===== src/rtl/miriscv_lsu_ctrl_pkg.sv =====
//==============================================================================
// Module  : miriscv_lsu_ctrl_pkg
// Brief   : Load/store size codes, LSU FSM state encodings and counter sizing.
// Rev     : 1.0  initial release
//==============================================================================
`default_nettype none

package miriscv_lsu_ctrl_pkg;

    localparam logic [2:0] LDST_B  = 3'd0;
    localparam logic [2:0] LDST_H  = 3'd1;
    localparam logic [2:0] LDST_W  = 3'd2;
    localparam logic [2:0] LDST_BU = 3'd4;
    localparam logic [2:0] LDST_HU = 3'd5;

    localparam logic [1:0] LSU_IDLE = 2'd0;
    localparam logic [1:0] LSU_REQ  = 2'd1;
    localparam logic [1:0] LSU_RESP = 2'd2;
    localparam logic [1:0] LSU_DONE = 2'd3;

    // Timeout counter width: wide enough for the limit, clamped to 8..16 bits.
    function automatic int unsigned lsu_cnt_width(input int unsigned cycles);
        int unsigned w;
        w = $clog2(cycles + 1);
        if (w < 8)  w = 8;
        if (w > 16) w = 16;
        return w;
    endfunction

endpackage

`default_nettype wire


===== src/rtl/miriscv_lsu_align.sv =====
//==============================================================================
// Module  : miriscv_lsu_align
// Brief   : Byte-enable / store-replication / load-extension logic and the
//           size/alignment legality check for one memory access.
// Rev     : 1.0  initial release
//==============================================================================
`default_nettype none

module miriscv_lsu_align
    import miriscv_lsu_ctrl_pkg::*;
(
    input  logic [2:0]  i_size,
    input  logic [1:0]  i_offset,
    input  logic [31:0] i_wdata,
    input  logic [31:0] i_rdata,
    output logic [3:0]  o_be,
    output logic [31:0] o_wdata,
    output logic [31:0] o_rdata,
    output logic        o_legal
);

    logic [15:0] w_lane;

    // Only the low halfword of the shifted word is ever extracted.
    assign w_lane = 16'(i_rdata >> {i_offset, 3'b000});

    always_comb begin
        o_be    = 4'b0000;
        o_wdata = i_wdata;
        o_rdata = i_rdata;
        o_legal = 1'b0;
        case (i_size)
            LDST_B, LDST_BU: begin
                o_be    = 4'b0001 << i_offset;
                o_wdata = {4{i_wdata[7:0]}};
                o_rdata = (i_size == LDST_B) ? {{24{w_lane[7]}}, w_lane[7:0]}
                                             : {24'd0, w_lane[7:0]};
                o_legal = 1'b1;
            end
            LDST_H, LDST_HU: begin
                o_be    = 4'b0011 << {i_offset[1], 1'b0};
                o_wdata = {2{i_wdata[15:0]}};
                o_rdata = (i_size == LDST_H) ? {{16{w_lane[15]}}, w_lane}
                                             : {16'd0, w_lane};
                o_legal = ~i_offset[0];
            end
            LDST_W: begin
                o_be    = 4'b1111;
                o_legal = (i_offset == 2'b00);
            end
            default: begin
                o_legal = 1'b0;
            end
        endcase
    end

endmodule

`default_nettype wire


===== src/rtl/miriscv_lsu_ctrl.sv =====
//==============================================================================
// Module  : miriscv_lsu_ctrl
// Brief   : Load-store sequencer: stalls the pipeline over a req/gnt/rvalid
//           memory transaction. Optional abort timer: MIRISCV_LSU_TIMEOUT_EN.
// Rev     : 1.0  initial release
//==============================================================================
`default_nettype none

module miriscv_lsu_ctrl
    import miriscv_lsu_ctrl_pkg::*;
#(
    parameter int unsigned TIMEOUT_CYCLES = 255
) (
    input  logic        clk_i,
    input  logic        arstn_i,
    input  logic        lsu_req_i,
    input  logic        lsu_we_i,
    input  logic [2:0]  lsu_size_i,
    input  logic [31:0] lsu_addr_i,
    input  logic [31:0] lsu_data_i,
    output logic        lsu_stall_req_o,
    output logic [31:0] lsu_data_o,
    output logic        lsu_err_o,
    output logic        data_req_o,
    output logic        data_we_o,
    output logic [3:0]  data_be_o,
    output logic [31:0] data_addr_o,
    output logic [31:0] data_wdata_o,
    input  logic        data_gnt_i,
    input  logic        data_rvalid_i,
    input  logic [31:0] data_rdata_i
);

    logic [1:0]  r_state;
    logic [1:0]  w_state_nxt;
    logic [2:0]  r_size;
    logic [1:0]  r_off;
    logic [2:0]  w_size;
    logic [1:0]  w_off;
    logic [3:0]  w_be;
    logic [31:0] w_wdata;
    logic [31:0] w_rdata_ext;
    logic        w_legal;
    logic        w_idle;
    logic        w_accept;
    logic        w_reject;
    logic        w_abort;

    // Live inputs are decoded in IDLE; the latched access drives load extraction.
    assign w_idle = (r_state == LSU_IDLE);
    assign w_size = w_idle ? lsu_size_i      : r_size;
    assign w_off  = w_idle ? lsu_addr_i[1:0] : r_off;

    miriscv_lsu_align u_align (
        .i_size   (w_size),
        .i_offset (w_off),
        .i_wdata  (lsu_data_i),
        .i_rdata  (data_rdata_i),
        .o_be     (w_be),
        .o_wdata  (w_wdata),
        .o_rdata  (w_rdata_ext),
        .o_legal  (w_legal)
    );

    assign w_accept = w_idle & lsu_req_i & w_legal;
    assign w_reject = w_idle & lsu_req_i & ~w_legal;

`ifdef MIRISCV_LSU_TIMEOUT_EN
    localparam int unsigned c_cnt_w = lsu_cnt_width(TIMEOUT_CYCLES);

    logic [c_cnt_w-1:0] r_cnt;
    logic               w_busy;
    logic               w_timeout;

    assign w_busy = (r_state == LSU_REQ) | (r_state == LSU_RESP);

    // Held at zero outside REQ/RESP so every transaction starts from zero.
    always_ff @(posedge clk_i or negedge arstn_i) begin
        if (!arstn_i) begin
            r_cnt <= '0;
        end else if (w_busy) begin
            r_cnt <= r_cnt + 1'b1;
        end else begin
            r_cnt <= '0;
        end
    end

    assign w_timeout = w_busy & (r_cnt == c_cnt_w'(TIMEOUT_CYCLES - 1));
`else
    logic w_timeout;
    assign w_timeout = 1'b0;
`endif

    // Normal progress wins over a timeout landing on the same cycle.
    assign w_abort = w_timeout & (((r_state == LSU_REQ)  & ~data_gnt_i) |
                                  ((r_state == LSU_RESP) & ~data_rvalid_i));

    always_ff @(posedge clk_i or negedge arstn_i) begin
        if (!arstn_i) begin
            r_state <= LSU_IDLE;
        end else begin
            r_state <= w_state_nxt;
        end
    end

    always_comb begin
        w_state_nxt = r_state;
        case (r_state)
            LSU_IDLE: if (w_accept)                      w_state_nxt = LSU_REQ;
            LSU_REQ:  if (data_gnt_i)                    w_state_nxt = LSU_RESP;
                      else if (w_abort)                  w_state_nxt = LSU_DONE;
            LSU_RESP: if (data_rvalid_i || w_abort)      w_state_nxt = LSU_DONE;
            default:                                     w_state_nxt = LSU_IDLE;
        endcase
    end

    always_comb begin
        data_req_o      = (r_state == LSU_REQ);
        lsu_stall_req_o = lsu_req_i & w_legal & (r_state != LSU_DONE);
    end

    always_ff @(posedge clk_i or negedge arstn_i) begin
        if (!arstn_i) begin
            data_we_o    <= 1'b0;
            data_be_o    <= 4'b0000;
            data_addr_o  <= 32'd0;
            data_wdata_o <= 32'd0;
            r_size       <= 3'd0;
            r_off        <= 2'd0;
            lsu_data_o   <= 32'd0;
            lsu_err_o    <= 1'b0;
        end else begin
            lsu_err_o <= w_reject | w_abort;
            if (w_accept) begin
                data_we_o    <= lsu_we_i;
                data_be_o    <= w_be;
                data_addr_o  <= {lsu_addr_i[31:2], 2'b00};
                data_wdata_o <= w_wdata;
                r_size       <= lsu_size_i;
                r_off        <= lsu_addr_i[1:0];
            end
            if (w_abort) begin
                lsu_data_o <= 32'd0;
            end else if ((r_state == LSU_RESP) && data_rvalid_i && !data_we_o) begin
                lsu_data_o <= w_rdata_ext;
            end
        end
    end

endmodule

`default_nettype wire


===== config.mk =====
export PLATFORM = ihp-sg13g2
export DESIGN_NAME = miriscv_lsu_ctrl
export DESIGN_NICKNAME = d
export VERILOG_FILES = /design/src/rtl/miriscv_lsu_ctrl_pkg.sv /design/src/rtl/miriscv_lsu_align.sv /design/src/rtl/miriscv_lsu_ctrl.sv
export SDC_FILE = /design/constraint.sdc
export NUM_CORES = 1
export LEC_CHECK = 0
export BUFFER_PORTS_ARGS = -buffer_cell sg13g2_buf_1
export CAP_MARGIN = 15
export CORE_UTILIZATION = 36
export DETAILED_ROUTE_END_ITERATION = 7
export HOLD_SLACK_MARGIN = 0.1
export RECOVER_POWER = 100
export SLEW_MARGIN = 10
export SYNTH_ARGS = -nofsm -noshare
export SYNTH_HDL_FRONTEND = slang
export SYNTH_SLANG_ARGS = --single-unit

===== constraint.sdc =====
create_clock -name clk_i -period 3.21 [get_ports clk_i]
set_input_delay 0.4815 -clock clk_i [delete_from_list [all_inputs] [get_ports clk_i]]
set_output_delay 0.4815 -clock clk_i [all_outputs]
set_load 0.005 [all_outputs]

==> qor.csv <==
metric,value,unit
outcome,"finished, violations left",
violated checks,fanout limit,
syn_area_per_cell,20.9,um^2
global-route wire length before repair,34200,um
GRT Residual Overflow,0,
Max Slew Vio Count,0,
# nets final,807,
CP max stage cell,dfrbpq_1,
DRT Pass-1 Iters,4,
sequential fraction of the synthesis area,54.7,%
crit end category,primary output,
Worst-Margin Slew,0.414,ns
Max H-tree Level,4,
Setup Viol. Count Final,0,
via count,4174,
Metal4 usage,0,%
CP Launch Type,register,
share of cells above drive strength 1,2.55,%
Fin Setup TNS,0,ns
largest family of logic cells by synthesized area,multiplexers,
Min-Delay Path Class,reg -> reg,
hold buffer count at cts,0,
"count leader, synth",mux2_1,
main flop type after synthesis,dfrbpq_1,
simple-gate share of the synthesized area,6.00,%
final hold violations,0,
Synth cell types,25,
WL/cell,32.5,um
"top cells by area, synth","dfrbpq_1 55%, mux2_1 23%, a22oi_1 4.4%",
Final WS setup,1.13,ns
Worst Path Required,2.73,ns
CP Buf/Inv Count,3,
crit path to,lsu_stall_req_o,
reg2reg end,lsu_data_o[28]$_DFFE_PN0P_,
arrival time worst endpoint,1.60,ns
tap cells,0,
Sink Count,107,
DR vias/cell,5.92,
crit path launch,r_state[0]$_DFFE_PN0P_,
Critical Path Max Stage Delay,0.23,ns
reg2reg path depth,10,
worst skew pair latency,0.30,ns
overall power,6150,uW
RR Startpoint,r_state[0]$_DFFE_PN0P_,
DP Worst Slack,1.04,ns
FP Rows,42,
compound-gate portion of the synthesized area,9.65,%
Total Wirelength,22900,um
Max VDD drop,9.55,mV
post-CTS setup buffers,0,
ratio of final minimum period to clock period,64.7,%
initial core utilization,37.1,%
multi-input logic area,3710,um^2
Global Route Metal2 Usage,18.7,%
Seq cells post-synth,107,
I/O Buffers,206,
"Warnings, synthesis",1,
hpwl dp,18800,um
max-cap violations,0,
Layout Cells excl Fill,705,
core area,25800,um^2
Reg2Reg Setup Slack,1.14,ns
placed cell count,683,
CP top delay family,buffers and inverters,
die area,39300,um^2
Worst path most repeated cell,buf_1,
initial antenna violation count,0,
area of the mapped netlist,9590,um^2
Fmax,481,MHz
antenna-violating nets left,0,
# diodes,0,
power per cell area,521,nW/um^2
synth cell count leaders,"120 x mux2_1, 107 x dfrbpq_1, 39 x a22oi_1",
clk buf depth,2,
Metal3 Track Usage GR,13.1,%
Pleak,0.944,uW
vias in the first global route,4560,
GPL Wtd Cong,0.530,
Die W,198,um
Worst Clk Skew,0.00442,ns
CTS Buf Count,17,
synthesized instance count,460,
Worst-path clk slew,0.03,ns
num ports,209,
Sequential Area,5240,um^2
TritonCTS clock tree,built,
Area growth syn-to-layout,23.1,%
initial drt markers,212,
CTS root buf,buf_8,
fill count,1540,
max_slew headroom,83.5,%
WP depth,7,
max-fanout violation count,1,
largest net degree at the start of global routing,17,
WS Path Type,reg -> out,
Die Ht,198,um
gr busiest metal,Metal2,
post-synthesis mux area share,23.1,%
xor/xnor cell area share of the yosys netlist,0,%
DRC,0,
cts repair resizes,0,
Total Routing Usage GR,7.83,%
RSZ-0062 raised after global routing,no,
Period minus WS final,2.08,ns
post-synth top area cell,dfrbpq_1,
CP max FO,8,
"Cell Chain, Critical Path",or2_1 -> buf_1 -> mux2_1 -> inv_1 -> a21o_1 -> and3_1 -> buf_1,
share of the synthesized area in the top cell type,54.7,%
## state kept, by name, indices dropped and copies added (netlist names)
signal	flops
data_be_o	4
data_addr_o	30
r_size	3
lsu_data_o	32
r_off	2
lsu_err_o	1
data_wdata_o	32
data_we_o	1
r_state	2
## logic make-up after synthesis
logic type,after synthesis
compound gates,88
flops,107
mux,122
simple gates,72
other cells,1
buf+inv,70
## metal layers
| layer | part of all wire [%] | routed length (um) |
|---|---|---|
| Metal4 | 2.4 | 546 |
| Metal2 | 50 | 11500 |
| Metal3 | 47 | 10800 |
| Metal5 | 0.052 | 12 |
## worst min-delay path by stage
stage	startpoint	endpoint	slack (ns)	cells past startpoint
after detailed placement	lsu_data_o[31]$_DFFE_PN0P_	lsu_data_o[31]$_DFFE_PN0P_	0.29	2
final	lsu_data_o[20]$_DFFE_PN0P_	lsu_data_o[20]$_DFFE_PN0P_	0.30	2
after global placement	lsu_data_o[20]$_DFFE_PN0P_	lsu_data_o[20]$_DFFE_PN0P_	0.28	2
after floorplan	lsu_data_o[30]$_DFFE_PN0P_	lsu_data_o[30]$_DFFE_PN0P_	0.28	2
after global routing	lsu_data_o[31]$_DFFE_PN0P_	lsu_data_o[31]$_DFFE_PN0P_	0.32	2
after CTS	lsu_data_o[20]$_DFFE_PN0P_	lsu_data_o[20]$_DFFE_PN0P_	0.30	2
## final cells by class
| type | instances | share of cell area, % |
|---|---|---|
| Timing Repair Buffer | 259 | 15.9 |
| Inverter | 33 | 1.52 |
| Clock buffer | 17 | 6.35 |
| Clock inverter | 5 | 0.231 |
| Tie cell | 2 | 0.123 |
| Multi-Input combinational cell | 282 | 31.4 |
| Sequential cell | 107 | 44.4 |
## power by group
| part | total [uW] | switching [uW] | internal [uW] |
|---|---|---|---|
| clock network | 1130 | 377 | 751 |
| registers | 2970 | 230 | 2740 |
| logic | 2060 | 974 | 1080 |
| total | 6150 | 1580 | 4570 |
## layout by cell type (no fill, tap or decap)
cell      synthesis  final
buf_16            2     16
nor3_1            2      2
dfrbpq_1        107    107
and2_1            1      1
tielo             1      2
and3_1            2      2
a21oi_1          20     21
a21o_1           13     13
nor4_1            4      4
o21ai_1          14     14
a22oi_1          39     39
nand2_1          36     36
mux2_1          120    121
a221oi_1          1      1
inv_1            33     38
nor2b_1           7      7
buf_8             3      1
buf_1            16    259
nand2b_1          2      2
mux2_2            2      1
nor2_1           15     15
or2_1             3      3
## worst min-delay path: cells and delay by family, from the launching register on
family,cells,cell delay (ns)
AO/OA/AOI/OAI,1,0.05
buffers and inverters,1,0.03
flip-flops,1,0.18
## metrics by stage
stage	area, um^2	hold slack (ns)	utilization [%]
3_5_place_dp	11000	0.289	42.7
2_1_floorplan	9600	0.281	-
6_report	11800	0.298	45.7
4_1_cts	11800	0.300	45.7
3_3_place_gp	11000	0.285	42.7
5_1_grt	11800	0.319	45.7
Note: power is estimated with default switching activity, not from simulation.
